$ cat src/rtl/branch_pkg.sv
// branch_pkg: shared encodings and default widths for the branch/PC stage
package branch_pkg;
  localparam int PC_W_DEF  = 8;
  localparam int OFF_W_DEF = 8;
  typedef enum logic [1:0] {BR_NONE = 2'b00, BR_Z = 2'b01, BR_NZ = 2'b10, BR_ALWAYS = 2'b11} br_type_e;
  typedef enum logic [1:0] {S_IDLE = 2'b00, S_RUN = 2'b01, S_FLUSH = 2'b10, S_HALT = 2'b11} state_e;
endpackage

$ cat src/rtl/branch_cond.sv
// branch_cond: decides whether the presented branch is taken
//   br_valid_i - decode presents a branch
//   br_type_i  - NONE / BZ / BNZ / BR
//   zero_i     - zero flag of the tested operand
//   take_o     - branch is taken
module branch_cond
  import branch_pkg::*;
(
  input  logic       br_valid_i,
  input  logic [1:0] br_type_i,
  input  logic       zero_i,
  output logic       take_o
);
  always_comb
    take_o = br_valid_i & ((br_type_i == BR_ALWAYS) | ((br_type_i == BR_Z) & zero_i) |
                           ((br_type_i == BR_NZ) & ~zero_i));
endmodule

$ cat src/rtl/branch_pc_unit.sv
// branch_pc_unit: PC register, branch resolution, one-cycle flush bubble and halt
//   clk/rst              - clock, async active-high reset
//   en                   - advance enable, 0 freezes state
//   br_valid/br_type/br_off/zero_in - branch presented by decode and tested flag
//   halt_in              - halt request
//   pc/pc_valid          - fetch address and its validity
//   taken/flush          - one-cycle pulses after a taken branch
//   halted               - block is in HALT
//   taken_cnt            - saturating taken-branch counter (only with BRANCH_PC_UNIT_STATS_EN)
module branch_pc_unit
  import branch_pkg::*;
#(
  parameter int PC_W  = PC_W_DEF,
  parameter int OFF_W = OFF_W_DEF,
  parameter logic [PC_W-1:0] RESET_PC = '0
) (
  input  logic             clk,
  input  logic             rst,
  input  logic             en,
  input  logic             br_valid,
  input  logic [1:0]       br_type,
  input  logic [OFF_W-1:0] br_off,
  input  logic             zero_in,
  input  logic             halt_in,
  output logic [PC_W-1:0]  pc,
  output logic             pc_valid,
  output logic             taken,
  output logic             flush,
`ifdef BRANCH_PC_UNIT_STATS_EN
  output logic [15:0]      taken_cnt,
`endif
  output logic             halted
);
  state_e state_q, state_d;
  logic [PC_W-1:0] pc_q, pc_d;
  logic pc_valid_q, pc_valid_d, taken_q, taken_d, flush_q, flush_d, halted_q, halted_d;
  logic take;
  branch_cond u_cond (.br_valid_i(br_valid), .br_type_i(br_type), .zero_i(zero_in), .take_o(take));
  always_comb begin
    state_d    = state_q;
    pc_d       = pc_q;
    pc_valid_d = pc_valid_q;
    taken_d    = 1'b0;
    flush_d    = 1'b0;
    halted_d   = halted_q;
    if (en) begin
      case (state_q)
        S_IDLE: begin
          state_d    = S_RUN;
          pc_valid_d = 1'b1;
        end
        S_RUN:
          if (halt_in) begin
            state_d    = S_HALT;
            halted_d   = 1'b1;
            pc_valid_d = 1'b0;
          end else if (take) begin
            state_d    = S_FLUSH;
            pc_d       = pc_q + PC_W'($signed(br_off));
            taken_d    = 1'b1;
            flush_d    = 1'b1;
            pc_valid_d = 1'b0;
          end else pc_d = pc_q + PC_W'(1);
        S_FLUSH: begin
          state_d    = S_RUN;
          pc_valid_d = 1'b1;
        end
        default: ;
      endcase
    end
  end
  always_ff @(posedge clk or posedge rst)
    if (rst) begin
      state_q    <= S_IDLE;
      pc_q       <= RESET_PC;
      pc_valid_q <= 1'b0;
      taken_q    <= 1'b0;
      flush_q    <= 1'b0;
      halted_q   <= 1'b0;
    end else begin
      state_q    <= state_d;
      pc_q       <= pc_d;
      pc_valid_q <= pc_valid_d;
      taken_q    <= taken_d;
      flush_q    <= flush_d;
      halted_q   <= halted_d;
    end
`ifdef BRANCH_PC_UNIT_STATS_EN
  logic [15:0] cnt_q;
  always_ff @(posedge clk or posedge rst)
    if (rst) cnt_q <= '0;
    else if (taken_d && cnt_q != 16'hFFFF) cnt_q <= cnt_q + 16'd1;
  assign taken_cnt = cnt_q;
`endif
  assign pc       = pc_q;
  assign pc_valid = pc_valid_q;
  assign taken    = taken_q;
  assign flush    = flush_q;
  assign halted   = halted_q;
endmodule

$ cat config.mk
export PLATFORM = asap7
export DESIGN_NAME = branch_pc_unit
export DESIGN_NICKNAME = d
export VERILOG_FILES = /design/src/rtl/branch_pkg.sv /design/src/rtl/branch_cond.sv /design/src/rtl/branch_pc_unit.sv
export SDC_FILE = /design/constraint.sdc
export NUM_CORES = 1
export LEC_CHECK = 0
export BUFFER_PORTS_ARGS = -buffer_cell BUFx2_ASAP7_75t_R
export CAP_MARGIN = 5
export CORE_MARGIN = 1
export CORE_UTILIZATION = 60
export CORNER = BC
export DETAILED_ROUTE_END_ITERATION = 8
export GPL_ROUTABILITY_DRIVEN = 1
export MAX_ROUTING_LAYER = M5
export PLACE_DENSITY = 0.88
export REMOVE_ABC_BUFFERS = 1
export SYNTH_ARGS = -nofsm -noshare
export SYNTH_HDL_FRONTEND = slang
export SYNTH_SLANG_ARGS = --single-unit
$ cat constraint.sdc
# times in ps, capacitances in fF
create_clock -name clk -period 479 [get_ports clk]
set_input_delay 23.95 -clock clk [delete_from_list [all_inputs] [get_ports clk]]
set_output_delay 23.95 -clock clk [all_outputs]
set_load 10 [all_outputs]
==> results of run 1 <==
==> sequential cells by signal (all words and copies together) (netlist names) <==
signal and flops:
pc 8, pc_valid 1, halted 1, flush 1, state_q 2
==> worst max-delay path by stage <==
stage,to,slack [ps],depth (start not counted)
after floorplan,pc[6],177,11
after CTS,pc[6],203,11
final,pc[6],201,11
after detailed placement,pc[6],173,13
after global placement,pc[6],178,13
after global routing,pc[6],193,11
==> critical path, delay by kind of cell, from the launching register on <==
kind | cells | cell delay (ps)
AOI/OAI and AO/OA | 4 | 89
adders and majority gates | 2 | 40
buffers and inverters | 2 | 23
DFF | 1 | 48
and+or+nand+nor | 3 | 64
==> Yosys cell counts (2+ instances only) <==
| master | instances |
|---|---|
| OA211x2 | 3 |
| BUFx2 | 4 |
| AOI211x1 | 2 |
| AO31x2 | 5 |
| AND2x2 | 12 |
| AND3x1 | 11 |
| DFFASRHQNx1 | 13 |
| AND4x1 | 5 |
| NOR2x1 | 3 |
| MAJx2 | 3 |
| AO21x1 | 7 |
| INVx1 | 20 |
| XNOR2x2 | 8 |
| AO32x1 | 2 |
| AOI21x1 | 4 |
| AOI22x1 | 2 |
| OA21x2 | 4 |
| OR4x1 | 2 |
| OR3x1 | 6 |
| NAND2x1 | 8 |
| NAND3x1 | 2 |
==> kinds of logic after synthesis <==
logic type	Yosys count	share of synthesized area, %
compound gates	35	26.63
xor+xnor	9	7.777
fa+ha+maj	4	3.221
buf+inv	28	8.641
flops	13	26.55
other cells	1	0.2357
simple gates	53	26.94
==> metal layers <==
metal	up-vias	GRT usage [%]
M1	560	-
M2	816	16.67
M3	70	17.64
M4	16	2.423
M5	0	3.057
M6	0	-
M7	-	-
==> power by group <==
group / total, mW / leakage, nW / switching, mW / internal, mW
Sequential: 0.0288 / 1.51 / 0 / 0.0288
Combinational: 0.0222 / 11.9 / 0.0131 / 0.00909
Clock: 0.0373 / 0.359 / 0.0149 / 0.0225
Total: 0.0884 / 13.8 / 0.0280 / 0.0604
==> layout by cell type (no fill, tap or decap), drive strengths merged, types with 3 or more instances in the layout <==
cell type,instances
AND2,13
AND3,11
AND4,5
AO21,8
AO31,5
AOI21,4
BUF,32
DFFASRHQN,13
INV,22
MAJ,3
NAND2,8
NOR2,3
OA21,4
OA211,3
OR3,6
TIEHI,13
XNOR2,8
==> layout make-up <==
type	instances	area share, %
multi-input cells	101	53.94
flip-flops and latches	13	22.18
repair buffers	28	9.186
well taps	40	5.249
inverters	22	4.856
tie cells	13	2.559
clock buffers	4	2.034
==> impl.org, run 1 <==
** Status
- The flow ran to the end, and the final reports show no timing, DRC or antenna violations.

** Critical path
- Cell-by-cell listing of the critical path :: INVx1, OA31x2, FAx1, INVx1, AND2x2, MAJx2, AO32x1, OA211x2, OR5x1, AND3x1, AOI211x1
- Reg2Reg Setup Slack :: 201 ps
- Counting cells, the worst reg-to-reg path comes to 11.
- Among the stages of the critical path, the cell type that occurs most often is INVx1.
- Class of the most critical setup path :: reg -> reg
- STA classifies the critical path startpoint as a flop.
- For this run, the slowest stage of the critical path takes 48 ps.
- On the critical path, the stage with the largest delay is an instance of DFFASRHQNx1.
- Launch point of the worst reg-to-reg path :: pc[0]
- The endpoint identified for the worst register-to-register timing path is pc[6].
- In this run the worst path has a maximum fanout of 4.
- STA puts the critical path data required time at 497 ps.
- STA classifies the critical path endpoint as a flop.
- Data arrives at the worst endpoint at 296 ps.
- In this run the worst setup path begins at pc[0].

** Layout
- For this run, the share of the core covered by cells in the final layout is 74.71%.
- ANT cells :: 0
- Synthesis-to-layout area growth :: 19.72%
- For this run, the number of standard cells in the final layout without fillers is 221.
- Total of fill cells in the finished design :: 153
- Registers take 4.928 µm².
- Summing all non-filler instances in the final layout gives an area of 22.22 µm².
- Ratio of cells with drive above 1 in the final layout :: 41.99%
- Multi-input gate area :: 11.98 µm²
- After the last flow step, the layout net total stands at 199.

** Yosys
- Ranked by total cell area, the synthesized netlist is headed by DFFASRHQNx1, XNOR2x2, AO31x2.
- The cell count after synthesis came out at 143.
- After synthesis, flip-flops and latches occupy 26.55% of the total area.
- Library cell occupying the most area in the post-synthesis netlist :: DFFASRHQNx1
- Area share of the leading cell type in the synthesized netlist :: 26.55%
- For this run, the number of Yosys warnings is 1.
- Synthesized cell area :: 18.56 µm²
- Async set-reset flop share out of synthesis :: 100.0%
- A synthesized cell averages 0.1298 µm².
- In the synthesized netlist the dominant register cell turns out to be DFFASRHQNx1.
- After synthesis the netlist holds a flip-flop and latch count of 13.
- Synthesis instantiated 38 different standard cells from the library.

** Drt
- After detailed routing, the number of vias per cell comes to 6.615.
- Across all layers, the routed design uses 1462 vias.
- Detailed-routed wire length on M4 :: 27 µm
- In the final routing, the length of wire on M2 measures 125 µm.
- DRC violation total after the first TritonRoute iteration :: 6
- The detailed router used layers up to and including M5.
- Wire length after detailed routing :: 356 µm
- DR WL/cell :: 1.611 µm
- For this run, design rule violations remaining after detail routing come to 0.
- In this run the remaining antenna-violating nets after routing total 0.
- Detailed routing placed a total of 191 µm of wire on M3.
- The first detailed-routing pass ran for 2 iterations.

** Timing
- Hold_ws :: 6.838 ps
- The number of pins exceeding their max-slew limit in the final report was 0.
- The final critical path takes up 58.06% of the cycle.
- Fin. Hold Viols :: 0
- After layout, the minimum clock period comes to 278.1 ps.
- Worst-case headroom to the max-slew limit :: 73.49%
- Final-report setup violation count :: 0
- Crit path setup slack, layout :: 200.9 ps
- Slew at the pin closest to its max-slew limit :: 84.84 ps
- Unrepaired setup endpoints after global routing :: false
- In the final timing run, aggregate negative setup slack is 0 ps.
- Max Fclk :: 3596 MHz
- Clock skew on the completed layout was measured at 2.413 ps.

** Power
- Power density normalized to cell area :: 3977 mW/mm²
- Largest vdd supply drop :: 2.226 mV
- Leakage power total :: 13.77 nW
- Total Power :: 0.08836 mW

** Die
- Starting density of the core :: 62.40%
- Height of the chip :: 7.561 µm
- The total area inside the core boundary comes to 29.74 µm².
- Pin placement for this block handled 28 I/O pins.
- The floorplan step set the die width to 7.561 µm.
- The floorplan step defined a die boundary enclosing 57.17 µm².
- Row generation in the floorplan step produced 20 rows.

** Place
- Summing all placed instances gives a cell area of 21.70 µm².
- Detailed placement finished with a half-perimeter wire length of 284.8 µm.
- IO Port Bufs :: 27
- At the end of routability-driven placement, the weighted congestion stood at 0.5395.
- After detailed placement, the design holds a cell count of 216.
- OpenSTA, run right after detailed placement, puts the worst setup slack at 173.3 ps.

** Clocking
- CTS hold repair buffers :: 1
- No sink is reached through more buffers than the 2 on the longest clock path.
- Number of buffers created by CTS :: 3
- CTS tree :: done
- The later pin in the worst-skew pair is clocked with a latency of 32 ps.
- CTS H-tree depth :: 1
- Post-CTS repair changed the size of 0 cells.
- TritonCTS Sinks :: 13
- Cell at the root of the clock tree :: BUFx2
- Worst-path clk slew :: 20 ps
- Setup repair bufs after CTS :: 0

** Worst hold path
- The min-delay analysis places its worst path in the category in -> async.

** Global route
- First-pass GRT wire length :: 618 µm
- Total track usage :: 10.66%
- Number of global-route vias before repair :: 1413
- Global routing finished with a remaining overflow of 0.
- Pin count of the biggest net entering global routing :: 16

** Flow run
- Max Cap Violations :: 0
(Power assumes the default switching activity.)
==> run 2: changes to the inputs <==
Settings changed: CORE_UTILIZATION 60 to 56, PLACE_DENSITY 0.88 to 0.84.
Clock period 479 ps to 265 ps, I/O delays scaled along.
==> run 2 against run 1 <==
Net effect: the run now ends with negative setup slack unresolved; utilization shrank 1.1 points; clock power rose by 86%; die area increased by 5.3%; worst setup slack worse by 200 ps; via count increased by 1.7%; sequential cell count unchanged; highest routed layer unchanged; critical endpoint unchanged; sequential share of layout area shrank 1.6 points.
==> impl.org, run 2 (synthesis gave the netlist of run 1 again) <==
** Timing
- The fmax is 3718 MHz (was 3596 MHz).
- Slew at the pin closest to its max-slew limit :: 85.04 ps (was 84.84 ps)
- Max-slew violation count :: 0 (unchanged)
- Final-report setup violation count :: 1 (was 0)
- Crit path setup slack, layout :: -3.969 ps (was 200.9 ps)
- Unrepaired setup endpoints after global routing: true (was false).
- Final period utilization :: 101.5% (was 58.06%)
- Fin. Hold Viols :: 0 (unchanged)
- Worst-case headroom to the max-slew limit :: 73.42% (was 73.49%)
- The clock skew came to 1.930 ps (was 2.413 ps).
- Final critical delay including setup and external delays :: 269.0 ps (was 278.1 ps)

** Clocking
- The deepest level of the CTS H-tree was 1 (unchanged).
- Buffers from clock root to sink, at most :: 2 (unchanged)
- The clock network latency to the later pin of the worst-skew pair is 32 ps (about the same).
- The count of clock tree sinks is 13 (unchanged).
- Number of buffers created by CTS :: 3 (unchanged)
- Worst-path clk slew :: 20 ps (about the same)
- The TritonCTS clock tree is done (unchanged).
- Cell at the root of the clock tree :: BUFx2 (unchanged)

** Die
- Top-level port count :: 28 (unchanged)
- Floorplan row count :: 21 (was 20)
- Die outline width :: 7.757 µm (was 7.561 µm)
- Height of the chip :: 7.757 µm (was 7.561 µm)
- The core box area came to 32.46 µm² (was 29.74 µm²).
- Starting density of the core :: 57.19% (was 62.40%)
- Full die area :: 60.17 µm² (was 57.17 µm²)

** Worst hold path
- Class of the tightest hold or removal check :: in -> reg (was in -> async)
- Worst Hold Depth :: 3

** Critical path
- The arrival time of data at the critical path endpoint is 290 ps (was 296 ps).
- The required time of the worst setup path came to 286 ps (was 497 ps).
- Cell depth of the worst flop-to-flop path :: 11 (unchanged)
- The reg-to-reg critical path endpoint is pc[6] (unchanged).
- Launch point of the worst reg-to-reg path :: pc[0] (unchanged)
- Reg2Reg Setup Slack :: -4 ps (was 201 ps)
- The last element of the critical path is pc[6] (unchanged).
- Kind of end point of the critical path :: flop (unchanged)
- The type of element launching the critical path was a flop (unchanged).
- The start point of the critical path was pc[0] (unchanged).
- The biggest fanout along the worst timing path is 3 (was 4).
- The critical path class was reg -> reg (unchanged).

** Layout
- Commonest cells after routing, fill and taps aside: BUFx2, INVx1, BUFx3 (was BUFx2, INVx1, DFFASRHQNx1, TIEHIx1, AND2x2).
- The area added between synthesis and finish came to 28.75% (was 19.72%).
- The final-layout fill cell count is 185 (was 153).
- The utilization after layout came to 73.63% (was 74.71%).
- The area of all placed cells without fillers was 23.90 µm² (was 22.22 µm²).
- The share of post-route cells with drive strength above 1 came to 47.24% (was 41.99%).
- ANT cells :: 0 (unchanged)
- Largest register FFs :: 8 (unchanged)
- The number of nets in the final layout was 217 (was 199).
- Most common library cell in the layout ignoring fill and taps :: BUFx2 (unchanged)

** Drt
- The sum of routed wire length over all layers came to 377 µm (was 356 µm).
- The M2 wire length was 135 µm (was 125 µm).
- Vias per cell :: 6.170 (was 6.615)
- DRC violation total after the first TritonRoute iteration :: 24 (was 6)
- Final routed DRC violation total :: 0 (unchanged)
- The M3 layer wire length in the routed design was 202 µm (was 191 µm).
- First drt pass iteration count :: 4 (was 2)
- DR WL/cell :: 1.564 µm (was 1.611 µm)
- The routed via count came to 1487 (was 1462).
- The remaining antenna violation count is 0 (unchanged).
- The wire length on M4 was 25 µm (was 27 µm).

** Place
- The half-perimeter wire length of the detailed placement result is 293.1 µm (was 284.8 µm).
- The number of input and output port buffers inserted is 27 (unchanged).
- The weighted congestion reported at the end of routability-driven placement was 0.5465 (was 0.5395).
- Post-Place Cell Area :: 22.72 µm² (was 21.70 µm²)

** Global route
- The largest net degree at the start of global routing came to 14 (was 16).
- Total track usage :: 11.18% (was 10.66%)
- Overflow after GRT :: 0 (unchanged)
- The first-pass GRT wire length was 654 µm (was 618 µm).
- Number of global-route vias before repair :: 1510 (was 1413)

** Power
- The static leakage power came to 15.62 nW (was 13.77 nW).
- Power density normalized to cell area :: 6995 mW/mm² (was 3977 mW/mm²)
- The worst vdd rail ir drop came to 5.407 mV (was 2.226 mV).

** Status
- The checks that failed: negative setup slack.
- Result of the run: complete, but fails checks (was finished clean).

** Flow run
- The number of max-cap violations came to 0 (unchanged).
run 2: layer usage:
layer  vias to the layer above  global-route usage, %  share of wire, %
M1                         596                      -                 -
M3                          68                  19.25                54
M2                         809                  17.36                36
M4                          14                  1.891               6.6
M5                           0                  2.980               3.4
M7                           -                      -                 0
M6                           0                      -                 0
run 2: critical path: stages (launching register included):
cell and delay [ps]:
DFFASRHQNx1 46, INVx1 10, OA31x2 24, FAx1 20, INVx1 12, AND2x2 17, MAJx2 20, AO32x1 26
AO221x2 26, OR5x1 33, AND3x1 13, AOI211x1 10
run 2: area by class of cell:
cell class | instances | area [µm²] | area share [%]
tie cells | 13 | 0.5686 | 2.380
clock buffers | 4 | 0.4520 | 1.891
multi-input cells | 101 | 12.04 | 50.40
flip-flops and latches | 13 | 4.928 | 20.62
inverters | 22 | 1.079 | 4.515
repair buffers | 46 | 3.601 | 15.07
well taps | 42 | 1.225 | 5.125
run 2: where the power goes:
group | switching (mW) | internal (mW)
registers | 0 | 0.0520
clock network | 0.0287 | 0.0407
logic | 0.0250 | 0.0207
total | 0.0538 | 0.113
run 2: how the worst min path moves through the flow:
stage               from    endpoint
detailed placement    en  state_q[1]
global placement      en  state_q[1]
CTS                   en  state_q[1]
floorplan             en  state_q[1]
global route          en  state_q[1]
finish                en  state_q[1]
run 2: metrics by stage:
| step | TNS, ps | total power, mW | hold slack [ps] | instances | setup slack (ps) |
|---|---|---|---|---|---|
| floorplan | -49.32 | 0.08112 | 8.310 | 149 | -36.91 |
| global placement | -0.2491 | 0.09601 | 24.99 | 229 | -0.2491 |
| detailed placement | -5.543 | 0.09670 | 26.12 | 229 | -5.543 |
| CTS | -3.228 | 0.1660 | 0.7046 | 239 | -3.228 |
| global route | -13.17 | 0.1712 | 1.086 | 241 | -11.32 |
| finish | -3.969 | 0.1671 | 0.7757 | 241 | -3.969 |
run 2: what timing repair did:
item	CTS	global route
hold buffers	2	0
setup buffers	4	2
pin swaps	3	1
setup endpoints to repair	1	2
endpoints found under the hold margin	14	0
resized for setup	0	1
==> run 3: changes to the inputs <==
Settings changed: CORE_UTILIZATION 56 to 55, PLACE_DENSITY 0.84 to 0.83, SYNTH_HIERARCHICAL set to 1, SYNTH_MINIMUM_KEEP_SIZE set to 0.
==> run 3 against run 2 <==
Net effect: the run now ends clean; sequential cell count unchanged; wire length decreased by 14%; clock power decreased by 3%; final area decreased by 12%; area after synthesis decreased by 10%; non-clock buffer count decreased by 11; cell count decreased by 9.5%; synthesized cell count decreased by 8.4%; largest cell class unchanged; global-route usage decreased by 1.6 points; clock skew increased by 0.34 ps; combinational power decreased by 30%.
==> impl.org, run 3 <==
** Timing
- Fin. Hold Viols :: 0 (unchanged)
- Final worst clock skew :: 2.273 ps (was 1.930 ps)
- The fraction of the cycle the final worst path needs was 91.98% (was 101.5%).
- Final critical delay including setup and external delays :: 243.7 ps (was 269.0 ps)
- The number of endpoints failing setup at the final stage was 0 (was 1).
- Slew at the pin closest to its max-slew limit :: 81.13 ps (was 85.04 ps)
- The tightest slew margin relative to the limit was 74.65% (was 73.42%).
- Unrepaired setup endpoints after global routing :: false (was true)
- The number of pins exceeding their max-slew limit in the final report came to 0 (unchanged).
- The fmax was 4103 MHz (was 3718 MHz).
- Sum of negative setup slack :: 0 ps (was -3.969 ps)
- Hold_ws :: 6.848 ps (was 0.7757 ps)

** Layout
- ANT cells :: 0 (unchanged)
- Ratio of cells with drive above 1 in the final layout :: 43.26% (was 47.24%)
- Synthesis-to-layout area growth :: 26.31% (was 28.75%)
- Commonest cells after routing, fill and taps aside :: BUFx2, INVx1, DFFASRHQNx1, TIEHIx1, AO21x1 (was BUFx2, INVx1, BUFx3)
- The number of standard cells in the layout, taps in and fillers out is 218 (was 241).
- The number of flip-flops under the largest register name came to 8 (unchanged).
- NumNets Final :: 196 (was 217)
- Most common library cell in the layout ignoring fill and taps :: BUFx2 (unchanged)

** Power
- The worst vdd rail ir drop came to 6.625 mV (was 5.407 mV).
- Power density normalized to cell area :: 7116 mW/mm² (was 6995 mW/mm²)
- The static leakage power was 13.07 nW (was 15.62 nW).

** Global route
- The global-route congestion overflow total came to 0 (unchanged).
- The first-pass GRT wire length is 550 µm (was 654 µm).
- Number of global-route vias before repair :: 1293 (was 1510)
- Pin count of the biggest net entering global routing :: 15 (was 14)
- Total track usage :: 9.543% (was 11.18%)

** Clocking
- TritonCTS Sinks :: 13 (unchanged)
- The number of buffers on the longest clock path is 2 (unchanged).
- Number of buffers created by CTS :: 3 (unchanged)
- The TritonCTS clock tree is done (unchanged).
- The deepest level of the CTS H-tree came to 1 (unchanged).
- The clock root buffer was BUFx2 (unchanged).
- Insertion delay of the later-clocked pin in the worst-skew pair :: 32 ps (about the same)
- The register clock-pin slew on the reported worst setup and hold paths came to 20 ps (about the same).

** Worst hold path
- The hold path startpoint is halt_in (was en).
- The type of the most critical hold path is in -> reg (unchanged).
- The endpoint of the worst hold path was halted (was state_q[1]).
- The number of instances on the worst hold path is 3 (unchanged).

** Die
- Floorplan row count :: 20 (was 21)
- The die boundary width is 7.506 µm (was 7.757 µm).
- Std-Cell Core Area :: 29.45 µm² (was 32.46 µm²)
- Height of the chip :: 7.506 µm (was 7.757 µm)
- Full die area :: 56.34 µm² (was 60.17 µm²)
- The number of top-level pins came to 28 (unchanged).
- Starting density of the core :: 56.63% (was 57.19%)

** Critical path
- The element type at the critical path end is a flop (unchanged).
- Largest fanout of any net on the critical path :: 4 (was 3)
- The type of element launching the critical path is a flop (unchanged).
- The required time of the worst setup path was 283 ps (was 286 ps).
- Class of the most critical setup path :: reg -> reg (unchanged)
- Arrival time of the worst setup path :: 262 ps (was 290 ps)
- Launch point of the worst reg-to-reg path :: pc[0] (unchanged)
- Reg2reg end :: pc[6] (unchanged)
- The logic depth of the worst register-to-register path is 8 (was 11).
- The slack of the worst reg-to-reg path came to 21 ps (was -4 ps).

** Yosys
- The post-synthesis sequential area ratio was 29.55% (was 26.55%).
- The area fraction of the dominant cell type after synthesis came to 29.55% (was 26.55%).
- The number of distinct library cell variants in the gate-level netlist after synthesis is 34 (was 38).
- Library cell occupying the most area in the post-synthesis netlist :: DFFASRHQNx1 (unchanged)
- The mapped cell area came to 16.68 µm² (was 18.56 µm²).
- Synth area leaders: DFFASRHQNx1, XNOR2x2, INVx1 (was DFFASRHQNx1, XNOR2x2, AO31x2).
- Synthesized instance count :: 131 (was 143)
- The main flop type after synthesis was DFFASRHQNx1 (unchanged).
- The most frequent cell after synthesis is INVx1 (unchanged).
- Async set-reset flop share out of synthesis :: 100.0% (unchanged)
- The synthesized flop and latch total came to 13 (unchanged).
- Most frequent cells after synthesis: INVx1, DFFASRHQNx1, AO21x1 (was INVx1, DFFASRHQNx1, AND2x2).
- Mean instance size in the synthesized netlist :: 0.1273 µm² (was 0.1298 µm²)
- The count of warnings emitted by yosys came to 33 (was 1).

** Drt
- The number of DRC violations after detailed-routing iteration 0 was 40 (was 24).
- The wire length on M4 came to 20 µm (was 25 µm).
- Post-DRT Antenna Nets :: 0 (unchanged)
- The via count normalized by instance count was 6.101 (was 6.170).
- Final routed DRC violation total :: 0 (unchanged)
- M2 wire length :: 110 µm (was 135 µm)
- First drt pass iteration count :: 2 (was 4)
- Wire length after detailed routing :: 323 µm (was 377 µm)
- The M3 layer wire length in the routed design is 179 µm (was 202 µm).
- The detail-routed net length per standard cell was 1.482 µm (was 1.564 µm).
- The routed via count is 1330 (was 1487).

** Place
- Final weighted congestion in routability-driven placement :: 0.5320 (was 0.5465)
- IO Port Bufs :: 27 (unchanged)
- The cell total after placement was 210 (was 229).
- The half-perimeter wire length of the detailed placement result is 254.4 µm (was 293.1 µm).

** Flow run
- The number of max-cap violations was 0 (unchanged).

** Status
- Result of the run: finished clean (was complete, but fails checks).
run 3: logic make-up (layout without fill, tap and decap cells):
family,Yosys count,in the layout,synth area share (%)
simple gates,42,42,24.48
other cells,1,13,0.2622
flops,13,13,29.55
compound gates,38,38,27.53
xor+xnor,8,8,7.780
fa+ha+maj,2,2,2.010
buf+inv,27,62,8.392
run 3: metrics by stage:
| stage | total power [mW] | util [%] | instance area, µm² | worst slack, ps |
|---|---|---|---|---|
| after floorplan | 0.07199 | - | 16.84 | 5.849 |
| after detailed placement | 0.08252 | 69.01 | 20.32 | -1.454 |
| final | 0.1499 | 71.53 | 21.07 | 21.26 |
| after CTS | 0.1500 | 71.53 | 21.07 | 22.04 |
| after global routing | 0.1535 | 71.53 | 21.07 | 17.04 |
| after global placement | 0.08205 | 69.01 | 20.32 | 3.776 |
run 3: what timing repair did:
action / 4_1_cts / 5_1_grt
setup buffers: 0 / 0
gates resized for setup: 0 / 0
hold buffers: 4 / 0
endpoints found under the hold margin: 15 / 0
run 3: power by group:
part           internal, mW  switching (mW)  total, mW
Sequential           0.0502               0     0.0502
Combinational        0.0143          0.0178     0.0321
Clock                0.0406          0.0269     0.0676
Total                 0.105          0.0447      0.150
run 3: how the worst max path moves through the flow:
stage	start	endpoint	depth (start not counted)
2_1_floorplan	br_type[0]	pc[6]	11
3_3_place_gp	zero_in	pc[6]	12
3_5_place_dp	zero_in	pc[6]	12
4_1_cts	pc[0]	pc[6]	8
5_1_grt	pc[0]	pc[6]	8
6_report	pc[0]	pc[6]	8
run 3: layout make-up:
type / count / area (µm²)
inverters: 23 / 1.035
fillers: 162 / 8.384
tie cells: 13 / 0.5686
clock buffers: 4 / 0.4520
multi-input cells: 90 / 10.31
repair buffers: 35 / 2.610
well taps: 40 / 1.166
flip-flops and latches: 13 / 4.928
run 3: worst max-delay path, cell delays in order, from the launching register on:
cell,delay (ps)
DFFASRHQNx1,46
AO21x1,25
FAx1,33
AND4x1,27
AO31x2,23
AO221x1,27
OR4x1,16
AO31x2,17
XNOR2x1,16
run 3: per-layer routing:
| layer | share of wire [%] | track usage, % |
|---|---|---|
| M7 | 0 | - |
| M6 | 0 | - |
| M5 | 4.3 | 2.444 |
| M4 | 6.2 | 1.885 |
| M3 | 55 | 16.39 |
| M2 | 34 | 14.59 |
